**src/rtl/conv_pkg.sv**
```systemverilog
// Shared definitions for the 3x3 convolution window path: image geometry,
// pixel width and the slot phases the feeder shares with the line buffer.
package conv_pkg;

    localparam int PIX_W = 8;
    localparam int IMG_W = 128;
    localparam int IMG_H = 128;
    localparam int CNT_W = 8;

    typedef logic [PIX_W-1:0] pixel_t;
    typedef logic [CNT_W-1:0] cnt_t;

    // Slot kinds of one frame as seen by the line buffer.
    typedef enum logic [1:0] {
        PIX   = 2'd0,  // real pixel slot
        PADC  = 2'd1,  // right-pad slot after a row
        PADR  = 2'd2,  // bottom-pad row slot
        PADRC = 2'd3   // right-pad slot after the bottom-pad row
    } phase_t;

endpackage

```
**src/rtl/conv_sync_fifo.sv**
```systemverilog
// Small synchronous FIFO with count-based full/empty and a synchronous clear.
// A push is ignored when full and a pop is ignored when empty.
module conv_sync_fifo
    import conv_pkg::*;
#(
    parameter int DEPTH = 4
) (
    input  logic   clock,
    input  logic   reset,
    input  logic   clear,
    input  logic   push,
    input  logic   pop,
    input  pixel_t wr_data,
    output pixel_t rd_data,
    output logic   full,
    output logic   empty
);

    localparam int AW = $clog2(DEPTH);

    logic [AW-1:0] wr_ptr_q, wr_ptr_d;
    logic [AW-1:0] rd_ptr_q, rd_ptr_d;
    logic [AW:0]   count_q,  count_d;
    logic          do_push,  do_pop;
    pixel_t        mem_q [DEPTH];

    assign full    = (count_q == (AW+1)'(DEPTH));
    assign empty   = (count_q == '0);
    assign rd_data = mem_q[rd_ptr_q];

    // Pointer and occupancy update; clear wins over push and pop.
    always_comb begin
        // NOTE: every variable gets a default before any branch so no latch is inferred.
        do_push  = push && !full && !clear;
        do_pop   = pop && !empty && !clear;
        wr_ptr_d = wr_ptr_q;
        rd_ptr_d = rd_ptr_q;
        count_d  = count_q;
        if (clear) begin
            wr_ptr_d = '0;
            rd_ptr_d = '0;
            count_d  = '0;
        end else begin
            if (do_push) wr_ptr_d = wr_ptr_q + 1'b1;
            if (do_pop)  rd_ptr_d = rd_ptr_q + 1'b1;
            case ({do_push, do_pop})
                2'b10:   count_d = count_q + 1'b1;
                2'b01:   count_d = count_q - 1'b1;
                default: count_d = count_q;
            endcase
        end
    end

    // Storage write; the array carries no reset since count_q alone decides what is valid.
    always_ff @(posedge clock) begin
        // NOTE: data storage is deliberately left out of reset; only control state is reset.
        if (do_push) mem_q[wr_ptr_q] <= wr_data;
    end

    // Control state registers.
    always_ff @(posedge clock or negedge reset) begin
        // NOTE: sequential state uses non-blocking assignments only.
        if (!reset) begin
            wr_ptr_q <= '0;
            rd_ptr_q <= '0;
            count_q  <= '0;
        end else begin
            wr_ptr_q <= wr_ptr_d;
            rd_ptr_q <= rd_ptr_d;
            count_q  <= count_d;
        end
    end

endmodule

```
**src/rtl/conv_pixel_feeder.sv**
```systemverilog
// Source-side driver for the 3x3 line buffer: buffers the upstream raster
// stream and interleaves the enable-only pad slots (right pad per row, bottom
// pad row plus its right pad per frame) that the line buffer expects.
module conv_pixel_feeder
    import conv_pkg::*;
#(
    parameter int W     = IMG_W,
    parameter int H     = IMG_H,
    parameter int DEPTH = 4
) (
    input  logic             clock,
    input  logic             reset,
    input  logic             clear,
    input  logic             in_valid,
    input  logic [PIX_W-1:0] in_data,
    output logic             in_ready,
    output logic             buf_ena,
    output logic [PIX_W-1:0] buf_pixel,
    output logic             pad_slot,
    output logic             frame_done
);

    localparam cnt_t COL_LAST = CNT_W'(W - 1);
    localparam cnt_t ROW_LAST = CNT_W'(H - 1);

    phase_t phase_q, phase_d;
    cnt_t   col_q,   col_d;
    cnt_t   row_q,   row_d;
    logic   frame_done_q, frame_done_d;

    logic   fifo_push, fifo_pop, fifo_full, fifo_empty;
    pixel_t fifo_head;

    conv_sync_fifo #(.DEPTH(DEPTH)) u_fifo (
        .clock   (clock),
        .reset   (reset),
        .clear   (clear),
        .push    (fifo_push),
        .pop     (fifo_pop),
        .wr_data (in_data),
        .rd_data (fifo_head),
        .full    (fifo_full),
        .empty   (fifo_empty)
    );

    // Handshake and line-buffer drive: pad slots always strobe, pixel slots only with data.
    always_comb begin
        in_ready  = !fifo_full;
        fifo_push = in_valid && !fifo_full && !clear;
        pad_slot  = (phase_q != PIX);
        buf_ena   = (phase_q == PIX) ? !fifo_empty : 1'b1;
        fifo_pop  = (phase_q == PIX) && !fifo_empty;
        buf_pixel = ((phase_q == PIX) && !fifo_empty) ? fifo_head : '0;
    end

    // Slot sequencing: advance only on strobed cycles so a stalled pixel slot holds position.
    always_comb begin
        phase_d      = phase_q;
        col_d        = col_q;
        row_d        = row_q;
        frame_done_d = 1'b0;
        if (clear) begin
            phase_d = PIX;
            col_d   = '0;
            row_d   = '0;
        end else if (buf_ena) begin
            case (phase_q)
                PIX: begin
                    if (col_q == COL_LAST) phase_d = PADC;
                    else                   col_d   = col_q + 1'b1;
                end
                PADC: begin
                    col_d = '0;
                    if (row_q == ROW_LAST) begin
                        row_d   = '0;
                        phase_d = PADR;
                    end else begin
                        row_d   = row_q + 1'b1;
                        phase_d = PIX;
                    end
                end
                PADR: begin
                    if (col_q == COL_LAST) phase_d = PADRC;
                    else                   col_d   = col_q + 1'b1;
                end
                PADRC: begin
                    col_d        = '0;
                    phase_d      = PIX;
                    frame_done_d = 1'b1;
                end
                default: phase_d = PIX;
            endcase
        end
    end

    // Phase, position and end-of-frame pulse registers.
    always_ff @(posedge clock or negedge reset) begin
        if (!reset) begin
            phase_q      <= PIX;
            col_q        <= '0;
            row_q        <= '0;
            frame_done_q <= 1'b0;
        end else begin
            phase_q      <= phase_d;
            col_q        <= col_d;
            row_q        <= row_d;
            frame_done_q <= frame_done_d;
        end
    end

    assign frame_done = frame_done_q;

endmodule
```
**config.mk**
```make
export PLATFORM = ihp-sg13g2
export DESIGN_NAME = conv_pixel_feeder
export DESIGN_NICKNAME = d
export VERILOG_FILES = /design/src/rtl/conv_pkg.sv /design/src/rtl/conv_sync_fifo.sv /design/src/rtl/conv_pixel_feeder.sv
export SDC_FILE = /design/constraint.sdc
export NUM_CORES = 1
export LEC_CHECK = 0
export ABC_AREA = 1
export BUFFER_PORTS_ARGS = -buffer_cell sg13g2_buf_4
export CORE_UTILIZATION = 40
export DETAILED_ROUTE_END_ITERATION = 6
export PLACE_DENSITY_LB_ADDON = 0.15
export SLEW_MARGIN = 20
export SYNTH_ARGS = -nofsm -noshare
export SYNTH_HDL_FRONTEND = slang
export SYNTH_SLANG_ARGS = --single-unit
```
**constraint.sdc**
```tcl
create_clock -name clock -period 1 [get_ports clock]
set_input_delay 0.05 -clock clock [delete_from_list [all_inputs] [get_ports clock]]
set_output_delay 0.05 -clock clock [all_outputs]
set_load 0.03 [all_outputs]
```
======== Yosys cells after proc, flatten, opt, wreduce, memory -nomap -nowiden ========
Memories as Yosys holds them, arrays and structs flattened.
Index checks and enable logic that the tools add are counted.
storage, ports and cells
  memories ................................ 1
  RAM bits ................................ 32
  word-level logic and storage cells ...... 75
  flip-flop bits (word level) ............. 26
  output and inout port bits .............. 12
cells by class
  $add $sub $neg .......................... 6
  equal/unequal tests ..................... 11
  reductions and logical operators ........ 23
  mux-type cells .......................... 27
memories
  name          depth  bits a word  read ports  clocked after memory_dff  wr ports  line                  RTL
  u_fifo.mem_q  4      8            1           0                         1         conv_sync_fifo.sv:25  pixel_t mem_q [DEPTH];
operator list
  cell                                                                     count
  8-bit two-way mux                                                        8
  2-bit two-way mux                                                        9
  8-bit by 1-bit adder with 8-bit output, second input constant            2
  8-bit by 7-bit equality test with 1-bit output, second input constant    2
  8-bit one-hot mux with 2 select lines                                    1
  2-bit nonzero test                                                       5
  2-bit one-hot mux with 4 select lines                                    1
  1-bit logical AND                                                        7
  2-bit equality test, second input constant                               3
  1-bit two-way mux                                                        6
  3-bit inequality test, second input constant                             2
  3-bit one-hot mux with 2 select lines                                    1
  2-bit by 1-bit adder with 2-bit output, second input constant            2
  2-bit by 1-bit equality test with 1-bit output, second input constant    2
  2-bit AND reduction                                                      2
  2-bit OR reduction                                                       2
  3-bit by 1-bit adder with 3-bit output, second input constant            1
  3-bit equality test, second input constant                               1
  1-bit zero test                                                          3
  3-bit zero test                                                          1
  3-bit two-way mux                                                        1
  3-bit by 2-bit inequality test with 1-bit output, second input constant  1
  3-bit AND reduction                                                      1
  3-bit nonzero test                                                       1
  other kinds (2)                                                          2

======== Logic depth before layout (Yosys ltp) ========
Gate-level depths: netlist (run 1).
  word-level depth ........................ 9
  depth in mapped cells ................... 11
  mapped depth without buffers ............ 10

======== By module ========
A second synthesis (run 1) with hierarchy kept.
second synthesis, totals
  cells, all modules ...................... 341
  area, all modules ....................... 5,274.2 um2
modules (own cells, without submodules)
  module             times used  seq. area each (um2)  area an instance (um2)  cells each
  conv_sync_fifo     1           1,910.6               3,456.1                 216
  conv_pixel_feeder  1           930.8                 1,818.0                 125

======== Worst setup path before layout (run 1) ========
OpenSTA, ideal clock, no wires.
  path type ............................... register -> register
  start point ............................. register phase_q[0]
  end point ............................... register u_fifo.count_q[2]
  buffers on the path ..................... 0
  slack ................................... -21 ps
  cell stages (with the launch flop) ...... 10
  library setup time ...................... 120 ps
  arrival time ............................ 901 ps
  cell sequence ........................... dfrbpq_1 -> inv_1 -> nand2_2 -> a21oi_1 -> nor2b_1 -> nor2b_1 -> nor2_1 -> nand2_1 -> nand2_1 -> nor2b_1
on the way
  word-level cells in the longest chain between the ends .. 7
  elaborated cells on any way between the ends .. 9
ends and longest elaborated chain
  item                                                                                   line                      RTL
  from (decl)                                                                            conv_pixel_feeder.sv:26   phase_t phase_q, phase_d;
  from (signal assigned)                                                                 conv_pixel_feeder.sv:104  phase_q <= phase_d;
  2-bit zero test *                                                                      conv_pixel_feeder.sv:52   fifo_pop = (phase_q == PIX) && !fifo_empty;
  1-bit logical AND *                                                                    conv_pixel_feeder.sv:52
  1-bit logical AND * (2 in a row)                                                       conv_sync_fifo.sv:35      do_pop = pop && !empty && !clear;
  2-bit by 1-bit equality test with 1-bit output or 2-bit equality test (tied branches)  conv_sync_fifo.sv:46      case ({do_push, do_pop})
  3-bit one-hot mux with 2 select lines                                                  conv_sync_fifo.sv:46
  3-bit two-way mux                                                                      conv_sync_fifo.sv:39      if (clear) begin
  to (signal assigned)                                                                   conv_sync_fifo.sv:70      count_q <= count_d;
  to (decl)                                                                              conv_sync_fifo.sv:23      logic [AW:0] count_q, count_d;
Every way passes the cells marked *; elsewhere a longest branch is shown, timed or not.
A chain may end at the register's enable or synchronous reset.

======== Worst setup path after layout (run 1) ========
  start point ............................. register u_fifo.count_q[0]
  end point ............................... output port buf_pixel[7]
on the way
  word-level cells in the longest chain between the ends .. 4
ends and longest elaborated chain
  item               line                     RTL
  3-bit zero test    conv_sync_fifo.sv:28     assign empty = (count_q == '0);
  1-bit zero test    conv_pixel_feeder.sv:53  buf_pixel = ((phase_q == PIX) && !fifo_empty) ? fifo_head : '0;
  1-bit logical AND  conv_pixel_feeder.sv:53
  8-bit two-way mux  conv_pixel_feeder.sv:53
  to (decl)          conv_pixel_feeder.sv:18  output logic [PIX_W-1:0] buf_pixel,
No other way between the ends.

==> flow_results.org, run 1 <==
** Status
- The run finished, with violations left.
- The checks that failed: max-fanout violations, negative setup slack.

** STA
- At the pin with the least slew margin, the transition time is 214.5 ps.
- Fmax :: 844.7 MHz
- Max-slew violation count :: 0
- Final cycle utilization of the critical path :: 1.184
- On the final layout, the worst clock skew is 3.476 ps.
- Hold violation total from the final report :: 0
- Setup violations remaining at the end of the flow were counted as 53.
- In the post-route analysis, the smallest setup slack over all paths is -183.9 ps.
- The routed design could run at a clock period as short as 1184 ps.
- Setup repair after global routing could not meet its margin everywhere.
- Pins over their fanout limit :: 1
- Worst slew margin :: 0.9145

** Setup path
- Largest fanout of any net on the critical path :: 4
- Most Frequent Cell on Critical Path :: sg13g2_buf_8
- The slowest stage of the critical path is the sg13g2_dfrbpq_2 cell.
- In this design, the stage delay of the slowest critical-path cell is about 190 ps.
- Endpoint class of the critical path :: output port
- Data arrives at the worst endpoint at about 1100 ps.
- The worst setup path is launched from a flop.
- Traced cell by cell, the critical path runs through nor2_2 -> buf_2 -> nand2_2 -> nand2b_1 -> buf_8 -> buf_16 -> a21oi_2 -> buf_8.
- For the worst setup path, the data required time is 950 ps.
- Startpoint-to-endpoint class of the critical path :: flop to output port

** Power and ir drop
- PD cells :: between 1000 and 1500 mW/mm2
- For this design the static power due to leakage is ~390 nW.
- Peak supply drop :: 0.04576 V

** Finish
- Fraction of layout cells with a size suffix above 1 :: 0.2783
- Registers take 0.002856 mm2.
- Final design area excluding fillers :: 0.007441 mm2
- The area growth from synthesis to layout is 40.88%.
- Counting the fill cells in the layout gives 738.
- Excluding fillers, the count of instances in the completed layout stands at 503.
- The repair_antennas step left the layout with diodes totalling 0.
- Area of the multi-input gates :: 0.002203 mm2
- Post-layout nets :: 502

** CTS
- The longest clock path from root to sink contains 2 buffers.
- Clock root buffer :: sg13g2_buf_4
- CTS tree :: built
- The tree built by TritonCTS fans out to between 50 and 60 sinks.
- After clock tree synthesis, the clock-pin slew on the worst setup and hold paths is 30 ps.
- Buffers inserted during clock tree synthesis total 17.
- Max H-tree Level :: 4
- Skew-Pair Late Insertion Delay :: around 330 ps

** Global routing
- Via count of the first global-routing pass :: 2635
- Wire length of the first global-routing pass :: ~16 mm
- The initial antenna violation count is 0.
- Entering global routing, the biggest net connects 17 pins.
- In the global route stage, overall resource usage came out at 0.06174.
- Summed over all layers, the global routing overflow is 0.

** Placement
- Detailed Place HPWL :: between 6 and 7 mm
- Buffers placed on the I/O ports in this run total 23.
- Total placed cells including tap cells :: approximately 440
- At the end of routability-driven placement, the weighted congestion stood at 0.4722.
- Once placement finished, the instance area stood at 0.006131 mm2.

** Detailed routing
- DRT antenna net count :: 0
- For this run, the detailed router's first-pass iteration total came to 4.
- Detailed Route WL :: 9.448 mm
- DRC :: 0
- After detailed routing, the average wire length per cell comes to roughly 19 um.
- Initial DRC count :: ~120
- Across all layers, the routed design uses 2525 vias.
- Via density :: ~5

** Synth
- Of the synthesized area, sequential elements account for 0.5380.
- After synthesis the netlist holds a flip-flop and latch count of 58.
- Netlist area before placement :: between 0.005 and 0.006 mm2
- For this run, the number of Yosys warnings is 1.
- Number of unique standard cell types used by synthesis :: 22
- Synthesis produced roughly 350 cells.
- Mean cell area of the mapped netlist :: 15.18 um2

** Hold path
- Path class of the lowest-slack min-delay path :: input port to flop

** Floorplanning
- Number of core rows :: 30
- From bottom edge to top edge, the die measures 149.9 um.
- Well-tap cell count :: 0
- Placeable core region :: 0.01295 mm2
- Initial cell density of the core :: 0.4077
- In this run the horizontal extent of the chip is approximately 150 um.
- In this run the count of I/O pins placed on the die edge is 24.
- Die area :: 0.02247 mm2

** Job
- Max-cap check violation count :: 0
-- sequential cells by signal, indices dropped and copies added, names as in the netlist --
register         flops
u_fifo.mem_q        32
col_q                8
row_q                8
u_fifo.count_q       3
phase_q              2
u_fifo.rd_ptr_q      2
u_fifo.wr_ptr_q      2
frame_done           1
-- cell families after synthesis --
group	synth area share
flip-flops	0.5380
other	0.001374
AO/OA/AOI/OAI	0.1134
AND/OR/NAND/NOR	0.2683
buffers and inverters	0.07351
XOR/XNOR	0.005496
-- cell usage after synthesis (all sizes together) --
library cell	instances	area, um2
nand2b	17	154.2
a21oi	22	199.6
nand3	28	254.0
nor3	16	152.4
nor2	22	170.6
o21ai	44	399.2
buf	16	176.0
inv	38	212.3
nand2	73	569.7
tiehi	1	7.258
dfrbpq	58	2841
xor2	1	14.52
nor2b	10	105.2
xnor2	1	14.52
nand4	1	10.89
-- power breakdown --
part / internal [mW] / switching (mW)
combinational: 1.83 / 1.66
sequential: 4.08 / 0.225
clock: 1.32 / 0.722
-- stage by stage --
| step | TNS [ps] | hold slack (ps) | setup slack, ps | utilization | power [mW] |
|---|---|---|---|---|---|
| 2_1_floorplan | -141.6 | 147.0 | -12.07 | - | 5.851 |
| 4_1_cts | -2319 | 41.28 | -187.9 | 0.5548 | 9.760 |
| 3_5_place_dp | -647.1 | 218.9 | -71.25 | 0.4732 | 6.835 |
| 6_report | -3761 | 79.28 | -183.9 | 0.5744 | 9.841 |
| 3_3_place_gp | -216.5 | 217.3 | -30.82 | 0.4732 | 6.815 |
| 5_1_grt | -8221 | 65.07 | -250.0 | 0.5744 | 10.34 |
-- worst max-delay path: cells and delay by family (launching register included) --
kind | cells | cell delay, ps
AO/OA/AOI/OAI | 1 | 80
flip-flops | 1 | 190
AND/OR/NAND/NOR | 3 | 170
buffers and inverters | 4 | 380
-- layer usage --
layer   track usage  share of wire  routed length [um]
Metal2       0.1522           0.56                5334
Metal3       0.1003           0.43                4069
Metal4            0         0.0047                  44
Metal5            0              0                   0
-- worst paths after layout --
path | from | end | slack [ps] | cells after the start
max | u_fifo.count_q[0] | buf_pixel[7] | -180 | 8
min in group asynchronous | reset | phase_q[0] | 110 | 2
max in group asynchronous | reset | u_fifo.count_q[1] | 820 | 2
min | in_valid | u_fifo.wr_ptr_q[0] | 80 | 6
min reg2reg | row_q[7] | row_q[7] | 280 | 2
max reg2reg | u_fifo.count_q[0] | u_fifo.mem_q[2][2] | -80 | 8
-- area by class of cell --
| class | count | share of cell area |
|---|---|---|
| multi-input combinational | 235 | 0.2960 |
| timing repair buffer | 108 | 0.1929 |
| tie | 32 | 0.03121 |
| sequential | 58 | 0.3838 |
| clock inverter | 6 | 0.004389 |
| inverter | 38 | 0.03024 |
| clock buffer | 26 | 0.06145 |
-- timing repair --
action                     in CTS  in global routing
setup endpoints to repair      46                 59
resized for setup              46                 41
pin swaps                      15                 17
hold endpoints to repair       33                  0
hold buffers                    9                  0
setup buffers                  20                  8
-- cell usage in the layout (no fill, tap or decap) --
cell type / instances
sg13g2_buf_1: 54
sg13g2_dfrbpq_1: 50
sg13g2_nand2_1: 47
sg13g2_o21ai_1: 44
sg13g2_inv_1: 38
sg13g2_buf_8: 32
sg13g2_tiehi: 32
sg13g2_nand3_1: 28
sg13g2_nand2_2: 26
sg13g2_buf_4: 25
sg13g2_nand2b_1: 17
sg13g2_nor3_1: 13
sg13g2_nor2_1: 13
sg13g2_a21oi_1: 11
sg13g2_a21oi_2: 11
sg13g2_buf_2: 11
sg13g2_nor2_2: 9
sg13g2_dlygate4sd3_1: 9
sg13g2_dfrbpq_2: 8
sg13g2_nor2b_2: 6
sg13g2_inv_2: 4
sg13g2_nor2b_1: 4
sg13g2_nor3_2: 3
sg13g2_buf_16: 3
sg13g2_inv_4: 2
sg13g2_nand4_1: 1
sg13g2_xor2_1: 1
sg13g2_xnor2_1: 1
Power figures use the tool's default switching activity.
==> run 2, diff against run 1 <==
--- a/config.mk
+++ b/config.mk
@@ -10,6 +10,7 @@
 export CORE_UTILIZATION = 40
 export DETAILED_ROUTE_END_ITERATION = 6
 export PLACE_DENSITY_LB_ADDON = 0.15
+export SETUP_SLACK_MARGIN = 0.4
 export SLEW_MARGIN = 20
 export SYNTH_ARGS = -nofsm -noshare
 export SYNTH_HDL_FRONTEND = slang
==> run 2 against run 1 <==
  * The run still ends with max-fanout violations, negative setup slack unresolved
  * Clock skew is 1.8 ps higher
  * Sequential cell count stayed put
  * Clock-buffer cell count shrank 1
  * Worst setup slack is essentially flat
  * Cell count up 5.0%
  * Maximum frequency hardly changed
  * Global-route usage is 0.52 points higher
  * Register-to-register slack got worse by 50 ps
  * Hold slack lost 74 ps
  * Largest cell class unchanged
==> flow_results.org, run 2 (synthesized netlist as in run 1, its figures left out) <==
** Floorplanning
- Measured along the y axis, the die boundary spans 149.9 um.
- For this configuration, the core starts out at a cell density of 0.4077.
- The initialized floorplan defines 30 standard-cell rows.
- Across the placement rows, the number of tap cells is 0.
- Pin placement for this block handled 24 I/O pins.
- In this run the horizontal extent of the chip is 149.9 um.
- The die covers 0.02247 mm2.
- The floorplan step defined a core boundary enclosing 0.01295 mm2.

** Finish
- 0 antenna diodes ended up in the layout.
- Largest reg by FF count :: u_fifo.mem_q
- The register with the most flip-flops in the layout has 32 of them.
- Post-layout util :: 0.5954
- The library cells used most frequently in the layout, excluding fill and tap cells, are sg13g2_buf_1 (67), sg13g2_dfrbpq_1 (49), sg13g2_nand2_1 (46).
- Final design area excluding fillers :: 0.007713 mm2
- Fraction of layout cells with a size suffix above 1 :: 0.3068
- In the final layout, the multi-input gates occupy between 0.002 and 0.0025 mm2.
- Area Overhead vs Synth :: 46.03%
- Area taken by flip-flops and latches :: 0.002858 mm2
- Leaving out fill and tap cells, the most frequent cell in the layout is sg13g2_buf_1.
- Registers with the highest flip-flop counts :: u_fifo.mem_q (32), col_q (8), row_q (8)
- Post-layout nets :: approximately 530
- Fill cells in the final layout number 689.

** CTS
- Maximum clock insertion buffer count :: 2
- TritonCTS built the clock tree.
- Skew-Pair Late Insertion Delay :: 330 ps
- After clock tree synthesis, the clock-pin slew on the worst setup and hold paths is 30 ps.
- The clock tree synthesis step divided the H-tree into 4 levels.
- Num CTS Buffers :: 17
- Clock root buffer :: sg13g2_buf_4
- Clock sink count :: 58

** STA
- Slew at the pin closest to its max-slew limit :: 200.3 ps
- Worst Hold Margin :: 5.183 ps
- Fmax :: 844.5 MHz
- The number of hold-slack violations in the final timing report came to 0.
- The max-slew violation count is 0.
- Pins over their fanout limit :: 1
- The smallest clock period supported by the final layout is computed as 1184 ps.
- Final cycle utilization of the critical path :: 1.184
- Final worst clock skew :: 5.227 ps
- Setup violators final :: 56
- RSZ-0062 raised after global routing :: yes
- Headroom to the max-slew limit came out at 0.9201.
- Across all setup checks in the final design, the least slack found is -184.1 ps.

** Detailed routing
- DR pass1 iterations :: 6
- After detailed routing, the number of remaining DRC violations is 0.
- Initial DRC count :: roughly 160
- After detailed routing, the wire length on Metal2 is 5.907 mm.
- The highest layer touched by signal routing is Metal4.
- Vias after detailed routing :: 2753
- The routed design has 10.49 mm of wire.
- Via density :: 5.214
- In the detailed route, the total length drawn on Metal3 is around 4.3 mm.
- Metal4 wire length :: approximately 260 um
- After detailed routing, the average wire length per cell comes to 19.88 um.
- DRT antenna net count :: 0

** Placement
- Number of buffers inserted by port buffering :: 23
- RePlAce Congestion :: 0.5105
- Once detailed placement completed, the half-perimeter wirelength came to 6.773 mm.
- Placed inst area :: 0.006182 mm2

** Setup path
- The worst setup path is captured at an output port.
- For the worst setup path, the data required time is 950 ps.
- Largest fanout of any net on the critical path :: 5
- Startpoint-to-endpoint class of the critical path :: flop to output port
- The worst setup path is launched from a flop.
- Worst setup slack for register-to-register paths :: -130 ps
- Critical path data arrival time :: 1130 ps

** Global routing
- The initial antenna violation count came to 0.
- Via count of the first global-routing pass :: 2746
- Wire length of the first global-routing pass :: ~17 mm
- GRT Total Usage :: 0.06693
- Remaining global-route overflow :: 0
- Pin count of the biggest net entering global routing :: 17

** Power and ir drop
- Leakage power figure :: ~390 nW
- For this design the ratio of total power to cell area is 1307 mW/mm2.
- Across the VDD grid, the largest voltage drop is approximately 0.031 V.

** Status
- The flow ran to the end, but the final reports show violations.
- The checks that failed: max-fanout violations, negative setup slack.

** Job
- The tool flagged a number of max-cap violations equal to 0.

** Hold path
- The tightest min-delay check is of the input port to flop type.
==> run 2: what timing repair did <==
action	in CTS	in global routing
pin swaps	27	23
setup buffers	41	15
hold buffers	9	0
endpoints found under the hold margin	36	0
setup endpoints to repair	68	69
gates resized for setup	44	42
==> run 2: routing by layer <==
layer   track usage  up-vias
Metal5            0        -
Metal4     0.001030        0
Metal3      0.09998       45
Metal2       0.1752     1221
Metal1            -     1487
==> run 2: final timing paths <==
kind	to	from	cells after the start
max	buf_pixel[7]	phase_q[0]	7
min	u_fifo.mem_q[1][2]	in_data[2]	3
max reg2reg	col_q[2]	col_q[2]	11
min reg2reg	row_q[7]	row_q[7]	2
max in group asynchronous	col_q[0]	reset	3
min in group asynchronous	row_q[3]	reset	2
==> run 2: final cells by class <==
type                    count  share of cell area
repair buffers            134              0.2167
clock buffers              25             0.05834
tie cells                  32             0.03011
multi-input cells         235              0.2903
inverters                  38             0.02988
flip-flops and latches     58              0.3705
clock inverters             6            0.004234
==> run 2: metrics by stage <==
stage               instances  setup slack (ps)  TNS (ps)  total power [mW]
floorplan                 379            -12.04    -141.6             6.047
global placement          432            -55.81    -311.3             6.912
detailed placement        432            -89.62    -762.5             6.959
CTS                       513            -207.5     -2645             9.820
global route              528            -273.0     -9816             10.62
finish                    528            -184.1     -4401             10.08
==> run 2: power by group <==
group          internal, mW  switching, mW
Clock                  1.31          0.729
Combinational          1.93           1.79
Sequential             4.08          0.242
==> run 2: worst max-delay path: stages, from the launching register on <==
cell and delay [ps]:
sg13g2_dfrbpq_2 190, sg13g2_inv_2 40, sg13g2_nand2_2 70, sg13g2_nand2b_1 130
sg13g2_buf_8 110, sg13g2_buf_2 90, sg13g2_a21oi_2 80, sg13g2_buf_8 100
==> run 3, diff against run 2 <==
--- a/config.mk
+++ b/config.mk
@@ -6,6 +6,7 @@
 export NUM_CORES = 1
 export LEC_CHECK = 0
 export ABC_AREA = 1
+export ABC_CLOCK_PERIOD_IN_PS = 1000
 export BUFFER_PORTS_ARGS = -buffer_cell sg13g2_buf_4
 export CORE_UTILIZATION = 40
 export DETAILED_ROUTE_END_ITERATION = 6
==> constraint.sdc (replaced) <==
create_clock -name clock -period 1 [get_ports clock]
set_input_delay 0.1 -clock clock [delete_from_list [all_inputs] [get_ports clock]]
set_output_delay 0.1 -clock clock [all_outputs]
set_load 0.03 [all_outputs]
==> run 3 against run 2 <==
  * The run still ends with max-fanout violations, negative setup slack unresolved
  * Power down 1.9%
  * Hold slack improved by 16 ps
  * Worst setup slack lost 23 ps
  * Critical path depth up 7
  * Via count decreased by 4.3%
  * Register-to-register slack worse by 80 ps
  * Clock-buffer cell count increased by 1
  * Largest power group unchanged
  * Highest routed layer unchanged
==> flow_results.org, run 3 (synthesized netlist as in run 1, its figures left out) <==
** Status
- Run status :: finished with violations
- Violations in the final reports :: max-fanout violations, negative setup slack

** STA
- Setup repair after global routing could not meet its margin everywhere.
- Slew at the pin closest to its max-slew limit :: 191.3 ps
- Based on the critical path, the design can be clocked at up to 828.4 MHz.
- Fin worst setup slack :: -207.2 ps
- Final worst clock skew :: approximately 6.2 ps
- Final cycle utilization of the critical path :: 1.207
- Setup violators final :: 55
- Pins over their fanout limit :: 1
- Worst slew margin :: 0.9237
- Hold violation total from the final report :: 0
- The smallest clock period supported by the final layout is computed as 1207 ps.
- Max-slew violation count :: 0

** Global routing
- Via count of the first global-routing pass :: 2648
- The initial antenna violation count came to 0.
- GRT Total Usage :: 0.06405
- Entering global routing, the biggest net connects 17 pins.
- Wire length of the first global-routing pass :: ~16 mm
- After global routing the overflow that remains totals 0.

** Floorplanning
- Number of core rows :: 30
- The die covers 0.02247 mm2.
- The floorplan step defined a core boundary enclosing 0.01295 mm2.
- For this configuration, the core starts out at a cell density of 0.4077.
- The die is 149.9 um wide.
- Number of primary I/O pins :: 24
- Well-tap cell count :: 0
- The die is 149.9 um tall.

** Finish
- Area taken by flip-flops and latches :: 0.002859 mm2
- Number of inserted diodes :: 0
- FILL cells :: 706
- The library cells used most frequently in the layout, excluding fill and tap cells, are sg13g2_buf_1 (59), sg13g2_nand2_1 (48), sg13g2_dfrbpq_1 (48).
- Largest reg by FF count :: u_fifo.mem_q
- Registers with the highest flip-flop counts :: u_fifo.mem_q (32), col_q (8), row_q (8)
- Compared with the post-synthesis result, the final layout area differs by 41.26%.
- For this run, the post-layout net count is a little over 500.
- The register with the most flip-flops in the layout has 32 of them.
- Post-layout util :: 0.5759
- Of the cells placed in the final design, the portion with a size suffix greater than 1 is 0.2927.
- Leaving out fill and tap cells, the most frequent cell in the layout is sg13g2_buf_1.
- Summing all multi-input logic gate instances after layout gives ~0.0022 mm2.

** Setup path
- Data required time of the worst path :: 1210 ps
- Crit path buffers/inverters :: 7
- STA classifies the critical path startpoint as a flop.
- Endpoint class of the critical path :: flop
- Most Frequent Cell on Critical Path :: sg13g2_buf_1
- The setup path with the least slack is of type flop to flop.
- On the worst path, the slowest cell contributes a delay of between 150 and 200 ps.
- Critical path data arrival time :: between 1000 and 1500 ps
- The critical path goes through nor2_2 -> buf_2 -> nand2_2 -> nand2b_2 -> buf_1 -> buf_1 -> buf_1 -> buf_1 -> nand3_1 -> nand2_2 -> buf_1 -> buf_2 -> a21oi_2 -> a21oi_2.
- Largest delay share family, worst path :: buffers and inverters
- Cell with the largest stage delay on the worst path :: sg13g2_dfrbpq_2
- Largest fanout of any net on the critical path :: 3

** Placement
- Detailed Place HPWL :: between 6 and 7 mm
- Setup slack at placement :: -60.97 ps
- The congestion estimate from routability-driven global placement came to 0.4861.
- Port buffering added 23 buffers.

** CTS
- Clock sink count :: 58
- In this run the deepest clock path goes through 2 buffers.
- The clock reaches the later pin of the worst-skew pair after 330 ps.
- In this run the number of H-tree levels came out at 4.
- Clock tree synthesis inserted a total of 17 buffers.
- The cell sitting at the root of the clock tree is a sg13g2_buf_4.
- Clock slew at reported path FFs :: 30 ps
- TritonCTS built the clock tree.

** Hold path
- Path class of the lowest-slack min-delay path :: input port to flop

** Power and ir drop
- PD cells :: 1325 mW/mm2
- The worst-case IR drop observed on VDD is 0.02127 V.
- For this design the static power due to leakage is 396.8 nW.

** Detailed routing
- In this run, the number of DRC markers left after iteration 0 of detailed routing was 120.
- The routed design has 9.834 mm of wire.
- The first detailed-routing pass took 4 iterations.
- Vias after detailed routing :: 2635
- Via density :: 5.177
- After detailed routing, the number of remaining DRC violations is 0.
- Final routed wire length divided by cell count :: 19.32 um
- The detail route stage leaves a number of antenna-violating nets equal to 0.

** Job
- Max-cap check violation count :: 0
-- run 3: worst paths after layout --
kind | from | to | slack [ps] | depth (start not counted)
worst min-delay path | in_data[7] | u_fifo.mem_q[0][7] | 20 | 3
max in group asynchronous | reset | col_q[4] | 430 | 3
worst max register to register | u_fifo.count_q[1] | u_fifo.count_q[0] | -210 | 14
min in group asynchronous | reset | row_q[1] | 360 | 2
worst min register to register | row_q[7] | row_q[7] | 280 | 2
worst max-delay path | u_fifo.count_q[1] | u_fifo.count_q[0] | -210 | 14
-- run 3: per-stage QoR --
stage / std cells / setup TNS (ps) / total power [mW] / hold WS, ps / cell area [um2]
final: 509 / -3986 / 9.885 / 21.33 / 7461
after CTS: 493 / -3178 / 9.718 / 6.652 / 7183
after global routing: 509 / -9481 / 10.43 / 7.565 / 7461
after floorplan: 379 / -141.6 / 6.056 / 197.0 / 5674
after global placement: 425 / -450.1 / 6.944 / 264.7 / 6140
after detailed placement: 425 / -1189 / 6.980 / 270.4 / 6140
-- run 3: power by group --
group / internal (mW) / switching, mW / total (mW)
Sequential: 4.08 / 0.234 / 4.32
Clock: 1.32 / 0.731 / 2.05
Combinational: 1.78 / 1.74 / 3.52
Total: 7.18 / 2.70 / 9.89
-- run 3: metal layers --
layer,track usage,up-vias,routed length [um]
Metal1,-,1447,-
Metal2,0.1652,1135,5330
Metal3,0.09839,53,4175
Metal4,0,0,328
Metal5,0,-,0
-- run 3: area by class of cell --
cell class              instances  area share
repair buffers                114      0.1909
multi-input cells             235      0.2969
flip-flops and latches         58      0.3833
clock buffers                  26     0.06128
inverters                      38     0.03210
tie cells                      32     0.03113
clock inverters                 6    0.004377
-- run 3: timing repair --
action | CTS | global route
hold endpoints to repair | 18 | 1
setup endpoints to repair | 68 | 69
hold buffers | 7 | 1
pin swaps | 14 | 13
setup buffers | 29 | 15
resized for setup | 40 | 29
-- run 3: tightest hold or removal path: stages --
cell and delay (ps):
sg13g2_buf_4 60, sg13g2_inv_1 80, sg13g2_o21ai_1 80
